===== config.mk =====
export PLATFORM = asap7
export DESIGN_NAME = rob_commit_flat
export DESIGN_NICKNAME = d
export VERILOG_FILES = /design/src/rtl/rob_commit_if.sv /design/src/rtl/rob_commit.sv /design/src/flat_wrapper.sv
export SDC_FILE = /design/constraint.sdc
export NUM_CORES = 1
export LEC_CHECK = 0
export BUFFER_PORTS_ARGS = -buffer_cell BUFx2_ASAP7_75t_R
export CAP_MARGIN = 20
export CORE_UTILIZATION = 45
export CORNER = TC
export CTS_CLUSTER_DIAMETER = 30
export CTS_CLUSTER_SIZE = 24
export DETAILED_ROUTE_END_ITERATION = 12
export PLACE_DENSITY_LB_ADDON = 0.25
export RECOVER_POWER = 100
export SETUP_SLACK_MARGIN = 40.0
export SLEW_MARGIN = 5
export SYNTH_ARGS = -nofsm -noshare
export SYNTH_HDL_FRONTEND = slang
export SYNTH_SLANG_ARGS = --single-unit
export TNS_END_PERCENT = 20

===== constraint.sdc =====
# times in ps, capacitances in fF
create_clock -name clk -period 1165 [get_ports clk]
set_input_delay 174.75 -clock clk [delete_from_list [all_inputs] [get_ports clk]]
set_output_delay 174.75 -clock clk [all_outputs]
set_load 10 [all_outputs]

===== src/rtl/rob_commit_if.sv =====
// rob_commit_if: groups every non-clock signal between the reorder buffer and
// the surrounding pipeline (decoder allocation/lookup, ALU/MUL result buses,
// register-bank commit port).
//   master : the pipeline side (drives allocation, results and lookup addresses)
//   slave  : the reorder buffer (drives IDs, status, lookup answers, commit port)
interface rob_commit_if #(
  parameter int REG_ADDRESS_SIZE = 5,
  parameter int REG_SIZE         = 32,
  parameter int ID_SIZE          = 3
);
  logic                        alloc_valid;
  logic [REG_ADDRESS_SIZE-1:0] alloc_dest;
  logic                        alloc_w;
  logic [ID_SIZE-1:0]          alloc_id;
  logic                        full;
  logic                        empty;

  logic                        alu_valid;
  logic [ID_SIZE-1:0]          alu_id;
  logic [REG_SIZE-1:0]         alu_value;
  logic                        mul_valid;
  logic [ID_SIZE-1:0]          mul_id;
  logic [REG_SIZE-1:0]         mul_value;

  logic [REG_ADDRESS_SIZE-1:0] dAddr1;
  logic                        dependency1;
  logic                        resolved1;
  logic [REG_SIZE-1:0]         dValue1;
  logic [REG_ADDRESS_SIZE-1:0] dAddr2;
  logic                        dependency2;
  logic                        resolved2;
  logic [REG_SIZE-1:0]         dValue2;

  logic                        commit_we;
  logic [REG_ADDRESS_SIZE-1:0] commit_addr;
  logic [REG_SIZE-1:0]         commit_value;

  modport master (
    output alloc_valid, alloc_dest, alloc_w,
    output alu_valid, alu_id, alu_value,
    output mul_valid, mul_id, mul_value,
    output dAddr1, dAddr2,
    input  alloc_id, full, empty,
    input  dependency1, resolved1, dValue1,
    input  dependency2, resolved2, dValue2,
    input  commit_we, commit_addr, commit_value
  );

  modport slave (
    input  alloc_valid, alloc_dest, alloc_w,
    input  alu_valid, alu_id, alu_value,
    input  mul_valid, mul_id, mul_value,
    input  dAddr1, dAddr2,
    output alloc_id, full, empty,
    output dependency1, resolved1, dValue1,
    output dependency2, resolved2, dValue2,
    output commit_we, commit_addr, commit_value
  );
endinterface


===== src/rtl/rob_commit.sv =====
// rob_commit: in-order reorder buffer between the decode stage and the
// ALU/MUL units. Allocates one entry per issued instruction (handing out the
// tail ID), collects results by ID, answers the decoder's two operand
// dependency lookups and retires entries in order onto the register-bank
// write port.
// Ports:
//   clk   : clock
//   reset : synchronous active-high reset
//   rob   : rob_commit_if.slave (allocation, results, lookups, commit port)
module rob_commit #(
  parameter int REG_ADDRESS_SIZE = 5,
  parameter int REG_SIZE         = 32,
  parameter int ID_SIZE          = 3
) (
  input logic     clk,
  input logic     reset,
  rob_commit_if.slave rob
);
  localparam int ENTRIES = 2 ** ID_SIZE;

  typedef struct packed {
    logic                dep;
    logic                res;
    logic [REG_SIZE-1:0] val;
  } lookup_t;

  logic [ENTRIES-1:0]          valid_q;
  logic [ENTRIES-1:0]          done_q;
  logic [ENTRIES-1:0]          w_q;
  logic [REG_ADDRESS_SIZE-1:0] dest_q  [ENTRIES];
  logic [REG_SIZE-1:0]         value_q [ENTRIES];

  logic [ID_SIZE-1:0] head;
  logic [ID_SIZE-1:0] tail;
  logic [ID_SIZE:0]   count;

  logic full;
  logic alloc_fire;
  logic commit_fire;
  logic alu_hit;
  logic mul_hit;

  lookup_t look1;
  lookup_t look2;

  assign full         = (count == (ID_SIZE+1)'(ENTRIES));
  assign rob.full     = full;
  assign rob.empty    = (count == '0);
  assign rob.alloc_id = tail;

  // A full buffer refuses allocation even if the head retires this cycle.
  assign alloc_fire  = rob.alloc_valid && !full;

  // done_q is registered, so a result can only retire the cycle after it lands.
  assign commit_fire = valid_q[head] && done_q[head];

  // Results for empty or already-completed slots are dropped; ALU beats MUL
  // when both name the same ID.
  assign alu_hit = rob.alu_valid && valid_q[rob.alu_id] && !done_q[rob.alu_id];
  assign mul_hit = rob.mul_valid && valid_q[rob.mul_id] && !done_q[rob.mul_id] &&
                   !(rob.alu_valid && (rob.alu_id == rob.mul_id));

  assign rob.commit_we    = commit_fire && w_q[head] && (dest_q[head] != '0);
  assign rob.commit_addr  = dest_q[head];
  assign rob.commit_value = value_q[head];

  // Scanning from tail (oldest slot position) up to tail-1 and keeping the
  // last hit yields the youngest writer. Registered state only, so a slot
  // allocated this cycle is invisible and a retiring one is still seen.
  function automatic lookup_t do_lookup(input logic [REG_ADDRESS_SIZE-1:0] addr);
    lookup_t            r;
    logic               found;
    logic [ID_SIZE-1:0] idx;
    logic [ID_SIZE-1:0] cand;
    found = 1'b0;
    cand  = '0;
    for (int k = 0; k < ENTRIES; k++) begin
      idx = tail + ID_SIZE'(k);
      if (valid_q[idx] && w_q[idx] && (dest_q[idx] == addr) && (addr != '0)) begin
        found = 1'b1;
        cand  = idx;
      end
    end
    r.dep = found;
    r.res = 1'b0;
    r.val = '0;
    if (found) begin
      if (done_q[cand]) begin
        r.res = 1'b1;
        r.val = value_q[cand];
      end else if (rob.alu_valid && (rob.alu_id == cand)) begin
        r.res = 1'b1;
        r.val = rob.alu_value;
      end else if (rob.mul_valid && (rob.mul_id == cand)) begin
        r.res = 1'b1;
        r.val = rob.mul_value;
      end else begin
        r.val = value_q[cand];
      end
    end
    return r;
  endfunction

  always_comb begin
    look1 = do_lookup(rob.dAddr1);
    look2 = do_lookup(rob.dAddr2);
  end

  assign rob.dependency1 = look1.dep;
  assign rob.resolved1   = look1.res;
  assign rob.dValue1     = look1.val;
  assign rob.dependency2 = look2.dep;
  assign rob.resolved2   = look2.res;
  assign rob.dValue2     = look2.val;

  // Index collisions cannot occur below: a completing slot is not done (so it
  // is not the retiring head) and the allocated tail slot is never valid.
  always_ff @(posedge clk) begin
    if (reset) begin
      head    <= '0;
      tail    <= '0;
      count   <= '0;
      valid_q <= '0;
      done_q  <= '0;
    end else begin
      if (alu_hit) begin
        done_q[rob.alu_id]  <= 1'b1;
        value_q[rob.alu_id] <= rob.alu_value;
      end
      if (mul_hit) begin
        done_q[rob.mul_id]  <= 1'b1;
        value_q[rob.mul_id] <= rob.mul_value;
      end
      if (commit_fire) begin
        valid_q[head] <= 1'b0;
        head          <= head + ID_SIZE'(1);
      end
      if (alloc_fire) begin
        valid_q[tail] <= 1'b1;
        done_q[tail]  <= 1'b0;
        w_q[tail]     <= rob.alloc_w;
        dest_q[tail]  <= rob.alloc_dest;
        tail          <= tail + ID_SIZE'(1);
      end
      case ({alloc_fire, commit_fire})
        2'b10:   count <= count + (ID_SIZE+1)'(1);
        2'b01:   count <= count - (ID_SIZE+1)'(1);
        default: count <= count;
      endcase
    end
  end
endmodule


===== src/flat_wrapper.sv =====
// flat-port wrapper written by rule: the top's interface ports become plain ports
module rob_commit_flat 
#(
  parameter int REG_ADDRESS_SIZE = 5,
  parameter int REG_SIZE         = 32,
  parameter int ID_SIZE          = 3
)
  (clk, reset, rob_alloc_valid, rob_alloc_dest, rob_alloc_w, rob_alu_valid, rob_alu_id, rob_alu_value, rob_mul_valid, rob_mul_id, rob_mul_value, rob_dAddr1, rob_dAddr2, rob_alloc_id, rob_full, rob_empty, rob_dependency1, rob_resolved1, rob_dValue1, rob_dependency2, rob_resolved2, rob_dValue2, rob_commit_we, rob_commit_addr, rob_commit_value);
  rob_commit_if #(.REG_ADDRESS_SIZE(REG_ADDRESS_SIZE), .REG_SIZE(REG_SIZE), .ID_SIZE(ID_SIZE)) rob_i ();
  input logic clk;
  input logic reset;
  input wire logic [$bits(rob_i.alloc_valid)-1:0] rob_alloc_valid;
  input wire logic [$bits(rob_i.alloc_dest)-1:0] rob_alloc_dest;
  input wire logic [$bits(rob_i.alloc_w)-1:0] rob_alloc_w;
  input wire logic [$bits(rob_i.alu_valid)-1:0] rob_alu_valid;
  input wire logic [$bits(rob_i.alu_id)-1:0] rob_alu_id;
  input wire logic [$bits(rob_i.alu_value)-1:0] rob_alu_value;
  input wire logic [$bits(rob_i.mul_valid)-1:0] rob_mul_valid;
  input wire logic [$bits(rob_i.mul_id)-1:0] rob_mul_id;
  input wire logic [$bits(rob_i.mul_value)-1:0] rob_mul_value;
  input wire logic [$bits(rob_i.dAddr1)-1:0] rob_dAddr1;
  input wire logic [$bits(rob_i.dAddr2)-1:0] rob_dAddr2;
  output wire logic [$bits(rob_i.alloc_id)-1:0] rob_alloc_id;
  output wire logic [$bits(rob_i.full)-1:0] rob_full;
  output wire logic [$bits(rob_i.empty)-1:0] rob_empty;
  output wire logic [$bits(rob_i.dependency1)-1:0] rob_dependency1;
  output wire logic [$bits(rob_i.resolved1)-1:0] rob_resolved1;
  output wire logic [$bits(rob_i.dValue1)-1:0] rob_dValue1;
  output wire logic [$bits(rob_i.dependency2)-1:0] rob_dependency2;
  output wire logic [$bits(rob_i.resolved2)-1:0] rob_resolved2;
  output wire logic [$bits(rob_i.dValue2)-1:0] rob_dValue2;
  output wire logic [$bits(rob_i.commit_we)-1:0] rob_commit_we;
  output wire logic [$bits(rob_i.commit_addr)-1:0] rob_commit_addr;
  output wire logic [$bits(rob_i.commit_value)-1:0] rob_commit_value;
  assign rob_i.alloc_valid = rob_alloc_valid;
  assign rob_i.alloc_dest = rob_alloc_dest;
  assign rob_i.alloc_w = rob_alloc_w;
  assign rob_i.alu_valid = rob_alu_valid;
  assign rob_i.alu_id = rob_alu_id;
  assign rob_i.alu_value = rob_alu_value;
  assign rob_i.mul_valid = rob_mul_valid;
  assign rob_i.mul_id = rob_mul_id;
  assign rob_i.mul_value = rob_mul_value;
  assign rob_i.dAddr1 = rob_dAddr1;
  assign rob_i.dAddr2 = rob_dAddr2;
  assign rob_alloc_id = rob_i.alloc_id;
  assign rob_full = rob_i.full;
  assign rob_empty = rob_i.empty;
  assign rob_dependency1 = rob_i.dependency1;
  assign rob_resolved1 = rob_i.resolved1;
  assign rob_dValue1 = rob_i.dValue1;
  assign rob_dependency2 = rob_i.dependency2;
  assign rob_resolved2 = rob_i.resolved2;
  assign rob_dValue2 = rob_i.dValue2;
  assign rob_commit_we = rob_i.commit_we;
  assign rob_commit_addr = rob_i.commit_addr;
  assign rob_commit_value = rob_i.commit_value;
  rob_commit #(.REG_ADDRESS_SIZE(REG_ADDRESS_SIZE), .REG_SIZE(REG_SIZE), .ID_SIZE(ID_SIZE)) u_core (.clk(clk), .reset(reset), .rob(rob_i));
endmodule

## Yosys cells after proc, flatten, opt, wreduce, memory -nomap -nowiden

Memory sizes are Yosys's and may differ from the RTL's. A register that Yosys moved wholly into a read port is not among the register bits.
Index checks and enable logic that the tools add are counted.

| operators by class | value |
|---|---|
| add/sub/neg operators | 10 |
| order comparisons | 17 |
| bitwise logic cells | 8 |
| mux-type cells | 125 |
| equality and inequality tests | 24 |
| reductions and logical operators | 68 |

Operators by type and width:

| operator | number |
|---|---|
| 2-to-1 mux 33 bit | 6 |
| == test 5 bit | 16 |
| binary-select mux 1 bit (select 3 bit) | 25 |
| 2-to-1 mux 3 bit | 22 |
| 2-to-1 mux 32 bit | 2 |
| 2-to-1 mux 8 bit | 8 |
| logical AND 1 bit | 58 |
| 2-to-1 mux 1 bit | 56 |
| < comparator 3 x 4 -> 1 bit (second input constant) | 13 |
| bitwise OR 8 bit | 3 |
| bitwise AND 8 bit | 2 |
| NOT 8 bit | 2 |
| == test 3 bit | 5 |
| nonzero test 5 bit | 3 |
| adder 3 bit (second input constant) | 4 |
| demux 1 bit (select 3 bit) | 4 |
| greater-or-equal comparator 3 x 1 -> 1 bit (second input constant) | 4 |
| bitwise mux 8 bit | 1 |
| one-hot mux 4 bit (2 select lines) | 1 |
| adder 3 x 1 -> 3 bit (second input constant) | 2 |
| adder 3 x 2 -> 3 bit (second input constant) | 2 |
| adder 4 x 1 -> 4 bit (second input constant) | 1 |
| == test 4 bit (second input constant) | 1 |
| logical NOT 1 bit | 4 |
| 7 further kinds | 7 |

| storage, ports and cells | value |
|---|---|
| output and inout bits | 111 |
| word-level logic and storage cells | 260 |
| memories kept | 2 |
| bits in writable memories | 296 |
| register bits after elaboration | 34 |
| input bits | 91 |

Memories:

| name | depth | width | rd ports | clocked after memory_dff | write ports | line | RTL |
|---|---|---|---|---|---|---|---|
| u_core.value_q | 8 | 32 | 3 | 1 | 2 | rob_commit.sv:31 | `logic [REG_SIZE-1:0] value_q [ENTRIES];` |
| u_core.dest_q | 8 | 5 | 9 | 2 | 1 | rob_commit.sv:30 | `logic [REG_ADDRESS_SIZE-1:0] dest_q [ENTRIES];` |

## Logic depth before layout (Yosys ltp)

Gate-level depths: netlist of the first run.

| depth | value |
|---|---|
| depth after elaboration | 19 |
| gate-level depth with buffers | 22 |
| depth with buffers taken out | 14 |

## Worst setup path before layout of the first run

OpenSTA, ideal clock, no wires.

| timing path | value |
|---|---|
| path kind | input to output |
| from | in rob_dAddr2[2] |
| to | out rob_dValue2[0] |
| buffers on the path | 3 |
| path slack | 268.2 ps |
| stages | 16 |
| data required time | 990.2 ps |
| arrival | 722.1 ps |
| path through | BUFx2 INVx1 AND5x1 OR4x1 AO222x2 OR3x1 AO21x1 OA21x2 BUFx2 BUFx2 OR4x1 OA211x2 AO22x1 OR2x2 AO21x1 OA211x2 |

| between the ends | value |
|---|---|
| longest elaborated chain between the ends | 17 |
| elaborated cells on any way between the ends | 52 |
| classes of those cells | eq/ne: 10; mux: 22; reduce/logical: 19; memory: 1 |

Ends and longest elaborated chain:

| what | line | RTL |
|---|---|---|
| start, declared | flat_wrapper.sv:22 | `input wire logic [$bits(rob_i.dAddr2)-1:0] rob_dAddr2;` |
| branches (longest 16 deep; another with memory read (8 x 32 bit)) | -- |  |
| 2-to-1 mux 33 bit (*) | rob_commit.sv:87 | `if (found) begin` |
| end, declared | flat_wrapper.sv:31 | `output wire logic [$bits(rob_i.dValue2)-1:0] rob_dValue2;` |

Mark *: on every way between the ends. The select of a mux whose other input is x is not followed.

## Worst setup path in the final report of the first run

| timing path | value |
|---|---|
| from | reg u_core.tail[1], in the netlist u_core.rob.alloc_id[1] |
| to | out rob_dValue1[18] |

| between the ends | value |
|---|---|
| longest elaborated chain between the ends | 19 |
| elaborated cells on any way between the ends | 98 |
| classes of those cells | add/sub: 7; eq/ne: 9; mux: 54; reduce/logical: 26; memory: 2 |

Ends and longest elaborated chain:

| what | line | RTL |
|---|---|---|
| start, declared | rob_commit.sv:34 | `logic [ID_SIZE-1:0] tail;` |
| start signal, assigned | rob_commit.sv:143 | `tail <= tail + ID_SIZE'(1);` |
| branches (longest 18 deep; another with memory read (8 x 5 bit)) | -- |  |
| 2-to-1 mux 33 bit (*) | rob_commit.sv:87 |  |
| end, declared | flat_wrapper.sv:28 | `output wire logic [$bits(rob_i.dValue1)-1:0] rob_dValue1;` |

Marks and branches as above.

==> results of run 1 <==
## worst min-delay path, stage by stage, from the launching register on
cell,delay (ps)
DFFHQNx1,58
NAND2x1,11
OA21x2,16
## through the flow
step                      total power [µW]  area, µm²  TNS (ps)  hold slack, ps  setup slack, ps
after CTS                             2220        650         0            70.2             42.5
final                                 2250        654      -158            70.3            -22.1
after global placement                2000        644         0            69.8              114
after global routing                  2310        654         0            71.0             12.1
after floorplan                       1830        663         0            68.4              268
after detailed placement              2000        644         0            69.7              108
## what timing repair did
| item | in CTS | in global routing |
|---|---|---|
| setup buffers | 7 | 16 |
| resized for setup | 8 | 45 |
| gates cloned | 0 | 1 |
| setup endpoints to repair | 65 | 66 |
| pin swaps | 2 | 34 |
## state kept, by name (all words and copies together) (netlist names), named ones only
register and cells:
u_core.head 3, u_core.dest_q 40, u_core.rob.alloc_id 3, u_core.value_q 256, u_core.w_q 8, u_core.valid_q 8
u_core.done_q 8, u_core.count 4
## power by group
group | total, µW | switching, µW | internal, µW
Combinational | 1380 | 710 | 674
Sequential | 641 | 150 | 491
Clock | 228 | 131 | 96.1
## path summary, 6_finish.rpt
check                                      startpoint                         endpoint  slack, ps  depth (start not counted)
setup / recovery  u_core.rob.alloc_id[1]$_SDFFE_PP0P_                  rob_dValue1[18]        -22                         16
hold / removal        u_core.value_q[3][19]$_DFFE_PP_  u_core.value_q[3][19]$_DFFE_PP_         70                          2
setup reg to reg          u_core.done_q[2]$_SDFF_PP0_  u_core.value_q[4][14]$_DFFE_PP_        514                         10
hold reg to reg       u_core.value_q[3][19]$_DFFE_PP_  u_core.value_q[3][19]$_DFFE_PP_         70                          2
## cell families (layout without fill, tap and decap cells)
| group | Yosys count | count (layout) | share of synthesized area (%) |
|---|---|---|---|
| xor+xnor | 48 | 48 | 1.16 |
| buf+inv | 1216 | 814 | 11.4 |
| fa+ha+maj | 1 | 1 | 0.0308 |
| simple gates | 2669 | 2669 | 37.2 |
| flops | 336 | 336 | 14.8 |
| compound gates | 2150 | 2150 | 35.5 |
## layer usage
layer	GRT usage, %	vias up
M1	-	22200
M2	37.5	34100
M3	33.9	6489
M4	5.25	779
M5	4.77	17
M6	0.00754	5
M7	0.105	-
## cell usage in the layout (no fill, tap or decap), types with 5 or more instances in the layout
cell,synthesis,routed
DFFHQNx1,336,332
OA21x2,467,467
OA211x2,595,595
OR3x1,360,360
AND4x1,198,198
NOR3x1,29,28
AND5x1,9,9
INVx1,475,472
NAND2x1,731,725
AO32x1,13,13
OAI21x1,33,33
AOI22x1,5,5
BUFx3,22,57
NAND3x1,12,12
XOR2x2,7,7
BUFx8,0,7
AO211x2,62,62
BUFx16f,0,16
NAND2x2,0,6
AND3x1,229,229
OR5x1,11,9
AO21x1,805,804
BUFx6f,1,17
AO221x1,10,10
AOI211x1,29,29
XNOR2x2,41,41
BUFx2,716,221
OA31x2,31,31
AOI21x1,14,14
OR4x1,437,436
AND2x2,373,370
NOR2x1,118,117
BUFx10,0,8
AO22x1,68,68
OR2x2,161,160
## synthesized netlist by cell type, types with 41 or more instances
master,count,area share [%]
AND4x1,198,3.0
XNOR2x2,41,0.99
AND3x1,229,3.0
NAND2x1,731,9.6
NOR2x1,118,1.6
INVx1,475,3.1
AO211x2,62,2.2
AO21x1,805,11
AO22x1,68,1.3
BUFx2,716,7.9
OR2x2,161,2.1
OR3x1,360,4.8
OA21x2,467,7.2
OA211x2,595,10
AND2x2,373,4.9
DFFHQNx1,336,15
OR4x1,437,6.7
## area by class of cell
cell class | instances | area share (%)
Timing Repair Buffer | 317 | 4.44
Clock inverter | 1 | 0.0223
Tap cell | 353 | 1.57
Sequential cell | 336 | 15.0
Multi-Input combinational cell | 4868 | 75.0
Clock buffer | 21 | 0.811
Inverter | 475 | 3.19
==> metrics.md, run 1 <==
| Metric | Value |
|---|---|
| Status | finished with violations |
| Violated checks | max-slew violations, negative setup slack |
| Global-route wire length before repair | 33.3 mm |
| Fill cells | 7,835 |
| Share of cells above drive strength 1 | 35.1% |
| Post-detail-place hpwl | 13.7 mm |
| Initial Utilization | 45.4% |
| Worst vdd ir | 1.43 mV |
| Power per cell area | 3450 nW/µm² |
| M2 WL | 7.66 mm |
| Area Overhead vs Synth | -1.32% |
| Seq/Total Area, Yosys | 14.8% |
| Critical setup path kind | register to output pin |
| Leak pwr | 0.594 µW |
| Total Routed Length | 24.1 mm |
| Post-Syn Nets | 6,512 |
| Mapped Area | 663 µm² |
| # IOs | 202 |
| WL/cell | 3.79 µm |
| CTS Sinks | 336 |
| Fin nets | 6,107 |
| Hold buffers post-CTS | 0 |
| Uppermost layer routed | M7 |
| Worst Slack Setup Final | -22.1 ps |
| 1st-pass router iterations | 5 |
| Maxcap violations | 0 |
| Diode count | 0 |
| Critical path buffers and inverters | 3 |
| Core Area | 1460 µm² |
| Htree depth | 1 |
| Worst rel slew slack | -10.2% |
| Global placement routability congestion | 0.622 |
| Worst Setup End Kind | output pin |
| Async set or reset register ratio after synthesis | 0% |
| Placed cell count | 6,323 |
| Multi-input logic area | 490 µm² |
| Mapped Cells | 6,420 |
| Final clock skew | 11.2 ps |
| Pin count of the biggest net entering global routing | 175 |
| WL M4 | 3.85 mm |
| CTS buffer count | 17 |
| Chip height | 40.4 µm |
| Top FF cell, synth | DFFHQNx1 |
| Worst-Margin Slew | 353 ps |
| Peak Freq | 0.842 GHz |
| Fin. Hold Viols | 0 |
| Die area | 1630 µm² |
| Yosys warns | 1 |
| Global Route Usage Sum | 16.7% |
| Initial detailed-routing violation count | 1,856 |
| Die W | 40.4 µm |
| Vias in the first global route | 52.6k |
| Row cnt | 141 |
| Crit-path most repeated cell | OA211x2 |
| Clk root buf | BUFx8 |
| Post-Layout Cell Count | 6,371 |
| Final period utilization | 102% |
| WP data required | 990 ps |
| HP Class | register to register |
| # setup viols final | 17 |
| Final Util | 44.8% |
| DRC viols | 0 |
| Family with the most delay on the worst path | compound AO/OA/AOI/OAI gates |
| Antenna-violating nets left | 0 |
| Crit Path Max Fanout | 128 |
| Fin crit period | 1187 ps |
| RSZ-0062 raised after global routing | yes |
| Register area | 98.1 µm² |
| Grt ovf | 0 |
| Port Buffers | 201 |
| WL M3 | 11.4 mm |
| Slowest cell on crit path | OA211x2 |
| Max stage delay on crit path | 94 ps |
| Vias | 63.6k |
| Syn Area/Cell | 0.103 µm² |
| Clock latency at the later pin of the worst-skew pair | 98 ps |
| Slew Viols, Final | 98 |
| CTS max path bufs | 3 |
| Setup crit start kind | register |
| Clk slew on worst S/H paths | 23 ps |
| CTS tree | built |
| Yosys cell types | 43 |
| Synth Register Bits | 336 |
| Vias/cell | 9.98 |
| Worst EP arrival | 1012 ps |
| Crit-path cells | BUFx16f, OA211x2, OR3x1, AND2x2, XNOR2x2, OR4x2, OA221x2, BUFx6f, OR4x1, OA211x2, OA211x2, AO21x1, OA21x2, AO211x2, AND4x1, BUFx2 |
Note: power is estimated with default switching activity, not from simulation.
==> run 2: changes to the inputs <==
Settings changed: PLACE_DENSITY from default to 0.65, PLACE_DENSITY_LB_ADDON 0.25 to default.
==> run 2 against run 1 <==
  * Sequential power up 0.8%
  * Power down 0.45%
  * Combinational power about the same
  * Highest routed layer is now M6
  * Clock skew down 2.7 ps
  * Routed wire length down 2.2%
  * Core utilization down 0.24 points
  * The flow finishes with violations (max-slew violations)
==> metrics.md, run 2 (synthesis results as in run 1) <==
| Metric | Value |
|---|---|
| Area Overhead vs Synth | -1.85% |
| Most frequent cells in the layout | AO21x1 (803), NAND2x1 (728), OA211x2 (595) |
| Fill cells | 7,794 |
| Total Routed Length | 23.6 mm |
| Post-detail-place hpwl | 13.4 mm |
| Critical setup path kind | register to output pin |
| Placed cell area | 644 µm² |
| Reg with most FFs | u_core.value_q |
| Global-route wire length before repair | 32.9 mm |
| Global placement routability congestion | 0.618 |
| Port Buffers | 201 |
| Post-route setup TNS | 0 ps |
| WL M3 | 11.3 mm |
| Most common cell after layout, fill and taps aside | AO21x1 |
| Clk slew on worst S/H paths | 22 ps |
| Crit Path Max Fanout | 83 |
| Worst EP arrival | 965 ps |
| Slew Viols, Final | 436 |
| Diode count | 0 |
| Chip height | 40.4 µm |
| CTS tree | built |
| Global Route Usage Sum | 16.4% |
| Worst vdd ir | 1.54 mV |
| Vias/cell | 9.96 |
| Share of cells above drive strength 1 | 34.9% |
| Status | finished with violations |
| 1st-pass router iterations | 4 |
| Pin count of the biggest net entering global routing | 171 |
| Worst Setup End Kind | output pin |
| Peak Freq | 0.878 GHz |
| Initial detailed-routing violation count | 1,795 |
| Worst Slack Setup Final | 25.7 ps |
| WL/cell | 3.71 µm |
| Setup crit start kind | register |
| WL M4 | 3.88 mm |
| Crit path from | u_core.rob.alloc_id[1]$_SDFFE_PP0P_ |
| Row cnt | 141 |
| Worst R2R Setup Slack | 444 ps |
| Crit path capture | rob_dValue2[30] |
| Worst reg2reg path depth | 13 |
| Violated checks | max-slew violations |
| # setup viols final | 0 |
| WP data required | 990 ps |
| RSZ-0062 raised after global routing | no |
| Final clock skew | 8.54 ps |
| Fin crit period | 1139 ps |
| CTS buffer count | 17 |
| CTS max path bufs | 3 |
| Top flop regs | u_core.value_q (256), u_core.dest_q (40) |
| Worst-Margin Slew | 410 ps |
| HP Class | register to register |
| Fin nets | 6,092 |
| # IOs | 202 |
| Clk root buf | BUFx8 |
| Fin area | 651 µm² |
| R2r endpoint | u_core.value_q[5][12]$_DFFE_PP_ |
| CTS Sinks | 336 |
| DRC viols | 0 |
| Die area | 1630 µm² |
| Initial Utilization | 45.4% |
| Fin. Hold Viols | 0 |
| Maxcap violations | 0 |
| Largest register FFs | 256 |
| Core Area | 1460 µm² |
| Clock latency at the later pin of the worst-skew pair | 95 ps |
| Power per cell area | 3450 nW/µm² |
| Grt ovf | 0 |
| Antenna-violating nets left | 0 |
| Htree depth | 1 |
| Setup Slack @ Placement | 125 ps |
| Vias in the first global route | 52.4k |
| Hold buffers post-CTS | 0 |
| Vias | 63.3k |
| Uppermost layer routed | M6 |
| RR Startpoint | u_core.valid_q[4]$_SDFF_PP0_ |
| Leak pwr | 0.585 µW |
| M2 WL | 7.32 mm |
| Final period utilization | 97.8% |
| Die W | 40.4 µm |
| Worst rel slew slack | -28.0% |
==> run 2: how the worst min path moves through the flow <==
stage / start / endpoint / slack, ps / cells past startpoint
floorplan: u_core.value_q[1][0]$_DFFE_PP_ / u_core.value_q[1][0]$_DFFE_PP_ / 68 / 2
global placement: u_core.value_q[7][5]$_DFFE_PP_ / u_core.value_q[7][5]$_DFFE_PP_ / 70 / 2
detailed placement: u_core.value_q[1][10]$_DFFE_PP_ / u_core.value_q[1][10]$_DFFE_PP_ / 70 / 2
CTS: u_core.value_q[1][1]$_DFFE_PP_ / u_core.value_q[1][1]$_DFFE_PP_ / 70 / 2
global route: u_core.value_q[1][16]$_DFFE_PP_ / u_core.value_q[1][16]$_DFFE_PP_ / 71 / 2
finish: u_core.value_q[1][10]$_DFFE_PP_ / u_core.value_q[1][10]$_DFFE_PP_ / 70 / 2
==> run 2: through the flow <==
step / hold WS [ps] / power [µW] / util (%) / std cells
detailed placement: 69.6 / 2000 / 44.1 / 6324
CTS: 70.1 / 2220 / 44.5 / 6347
global route: 71.5 / 2300 / 44.6 / 6357
global placement: 69.8 / 1990 / 44.1 / 6324
finish: 70.1 / 2240 / 44.6 / 6357
floorplan: 68.4 / 1830 / - / 6420
==> run 2: per-layer routing <==
layer,vias up,track usage [%]
M7,-,0
M6,0,0
M5,20,4.40
M4,699,5.12
M3,6490,33.8
M2,33900,36.5
M1,22200,-
==> run 2: cell type report <==
class	instances	area, µm²	share of cell area (%)
inverter	475	20.9	3.21
tap	353	10.3	1.58
timing repair buffer	302	25.7	3.96
clock inverter	1	0.146	0.0224
sequential	336	98.1	15.1
clock buffer	22	5.38	0.827
multi-input combinational	4868	490	75.3
==> run 2: power breakdown <==
part / leakage, µW / switching [µW] / total (µW) / internal, µW
clock network: 0.00842 / 129 / 226 / 96.9
registers: 0.0757 / 154 / 646 / 491
logic: 0.501 / 703 / 1370 / 668
total: 0.585 / 986 / 2240 / 1260
==> run 2: critical path: stages, from the launching register on <==
cell and delay [ps]:
DFFHQNx3 107, BUFx6f 57, NAND2x1 37, OA211x2 43, OR3x1 21, AND2x2 25
XNOR2x2 37, OR5x1 63, AO21x2 48, BUFx4 53, OR3x1 54, OA211x2 36
OA211x2 38, AO22x1 32, OR2x2 29, AO21x1 23, OA211x2 35, BUFx2 37
==> run 2: what timing repair did <==
| action | in CTS | in global routing |
|---|---|---|
| resized for setup | 3 | 19 |
| cloned | 0 | 0 |
| setup buffers | 0 | 10 |
| pin swaps | 0 | 10 |
| setup endpoints to repair | 35 | 65 |
==> run 3: changes to the inputs <==
Settings changed: CORE_ASPECT_RATIO from default to 1.2.
==> run 3 against run 2 <==
  * The run ends with max-capacitance violations, max-slew violations unresolved
  * Register-to-register slack gained 15 ps
  * Clock-buffer cell count grew 1
  * Non-clock buffer count grew 7
  * Clock skew grew 1.9 ps
  * Fmax grew 0.19%
  * Sequential power is essentially flat
  * Clock power is essentially flat
  * Die area is essentially flat
  * Cell area grew 0.20%
  * Critical path depth shrank 1
  * Via count is essentially flat
  * Global-route usage shrank 0.087 points
  * Largest cell class unchanged
==> metrics.md, run 3 (synthesis results as in run 1) <==
| Metric | Value |
|---|---|
| Worst EP arrival | 962 ps |
| Largest register FFs | 256 |
| CTS tree | built |
| Global Route Usage Sum | 16.3% |
| Most frequent cells in the layout | AO21x1 (804), NAND2x1 (728), OA211x2 (595) |
| Hold buffers post-CTS | 0 |
| Clk slew on worst S/H paths | 25 ps |
| Chip height | 44.0 µm |
| Vias | 63.4k |
| Share of cells above drive strength 1 | 34.9% |
| Worst rel slew slack | -64.6% |
| Crit path from | u_core.rob.alloc_id[0]$_SDFFE_PP0P_ |
| Port Buffers | 201 |
| Initial detailed-routing violation count | 1,835 |
| Hold Path Sink | u_core.value_q[7][20]$_DFFE_PP_ |
| Clk root buf | BUFx8 |
| 1st-pass router iterations | 5 |
| Worst vdd ir | 1.61 mV |
| Crit-path cells | BUFx8, OA211x2, OR3x1, AND2x2, XNOR2x2, OR4x1, OA221x2, BUFx8, OR4x1, OA211x2, AND4x1, OR3x1, OA31x2, OR2x2, AND4x1, BUFx2 |
| Slowest cell on crit path | DFFHQNx3 |
| Post-detail-place hpwl | 13.7 mm |
| Clk network pwr share | 10.0% |
| RSZ-0062 raised after global routing | yes |
| Power per cell area | 3440 nW/µm² |
| WP data required | 990 ps |
| Seq pwr share | 28.7% |
| Crit Path Max Fanout | 106 |
| Critical setup path kind | register to output pin |
| Core Area | 1460 µm² |
| Antenna-violating nets left | 0 |
| Combinational power share | 61.3% |
| R2r endpoint | u_core.value_q[5][12]$_DFFE_PP_ |
| Most common cell after layout, fill and taps aside | AO21x1 |
| # setup viols final | 0 |
| Internal | 1260 µW |
| Sw Pwr | 980 µW |
| Fin. Hold Viols | 0 |
| Area Overhead vs Synth | -1.65% |
| # IOs | 202 |
| Fin nets | 6,100 |
| Status | finished with violations |
| Total Routed Length | 23.6 mm |
| Leak pwr | 0.585 µW |
| Row cnt | 155 |
| Hold_sp | u_core.value_q[7][20]$_DFFE_PP_ |
| Fin crit period | 1137 ps |
| Slew Viols, Final | 512 |
| Setup crit start kind | register |
| Pwr Total | 2240 µW |
| Worst R2R Setup Slack | 459 ps |
| Multi-input logic area | 490 µm² |
| Worst Setup End Kind | output pin |
| Worst reg2reg path depth | 12 |
| Maxcap violations | 1 |
| RR Startpoint | u_core.valid_q[2]$_SDFF_PP0_ |
| Initial Utilization | 45.3% |
| Die area | 1630 µm² |
| HP Class | register to register |
| Final period utilization | 97.6% |
| Reg with most FFs | u_core.value_q |
| Hold depth | 2 |
| Final clock skew | 10.4 ps |
| Vias in the first global route | 52.9k |
| Clock latency at the later pin of the worst-skew pair | 96 ps |
| Global placement routability congestion | 0.631 |
| Htree depth | 1 |
| Pin count of the biggest net entering global routing | 146 |
| Max stage delay on crit path | 88 ps |
| Die W | 37.0 µm |
| Register area | 98.0 µm² |
| Peak Freq | 0.879 GHz |
| CTS max path bufs | 3 |
| DRC viols | 0 |
| Switching share of power | 43.7% |
| Violated checks | max-capacitance violations, max-slew violations |
| Worst-Margin Slew | 527 ps |
| WL/cell | 3.68 µm |
| Global-route wire length before repair | 32.8 mm |
| CTS buffer count | 17 |
| Top flop regs | u_core.value_q (256), u_core.dest_q (40) |
| CTS Sinks | 336 |
| Post-route setup TNS | 0 ps |
| Diode count | 0 |
| Fill cells | 7,880 |
| Grt ovf | 0 |
| Vias/cell | 9.90 |
## run 3: per-stage QoR
stage / cell area (µm²) / utilization [%] / std cells / setup slack (ps) / hold WS (ps)
3_3_place_gp: 644 / 44.0 / 6358 / 115 / 69.9
5_1_grt: 652 / 44.5 / 6400 / 16.0 / 71.7
3_5_place_dp: 644 / 44.0 / 6358 / 107 / 69.6
2_1_floorplan: 663 / - / 6420 / 268 / 68.4
4_1_cts: 651 / 44.4 / 6382 / 36.3 / 70.2
6_report: 652 / 44.5 / 6400 / 27.8 / 70.1
## run 3: repair_timing
item,in CTS,in global routing
setup endpoints to repair,64,66
resized for setup,19,16
cloned,1,1
pin swaps,1,12
setup buffers,0,16
## run 3: worst max path at each step
stage / to / depth (start not counted)
after floorplan: rob_dValue2[0] / 16
after global placement: rob_dValue1[28] / 15
after detailed placement: rob_dValue2[3] / 16
after CTS: rob_dValue2[0] / 17
after global routing: rob_dValue2[6] / 18
final: rob_dValue1[28] / 16
## run 3: cell type report
cell class / instances / share of cell area [%]
clock buffer: 23 / 0.836
inverter: 475 / 3.20
multi-input combinational: 4869 / 75.2
sequential: 336 / 15.0
tap: 388 / 1.74
timing repair buffer: 309 / 4.00
## run 3: power groups by stage
stage	combinational (µW)	clock [µW]	sequential, µW
after detailed placement	1340	0	654
after floorplan	1220	0	612
final	1370	225	643
after global placement	1330	0	654
after CTS	1350	222	642
after global routing	1410	232	649
## run 3: layer usage
layer  vias to the layer above  part of all wire, %  track usage, %  wire length, µm
M1                       22200                    -               -                -
M2                       33800                   30            35.2             7000
M7                           -                 0.11           0.178               27
M4                         759                   16            4.74             3820
M5                          29                  5.1            5.19             1210
M3                        6577                   49            33.9            11500
M6                          11                 0.18           0.270               42
## run 3: critical path: cells and delay by family (launching register included)
family | cells | cell delay [ps]
XOR/XNOR | 1 | 27
AO/OA/AOI/OAI | 4 | 212
flip-flops | 1 | 88
AND/OR/NAND/NOR | 8 | 294
buffers and inverters | 3 | 136
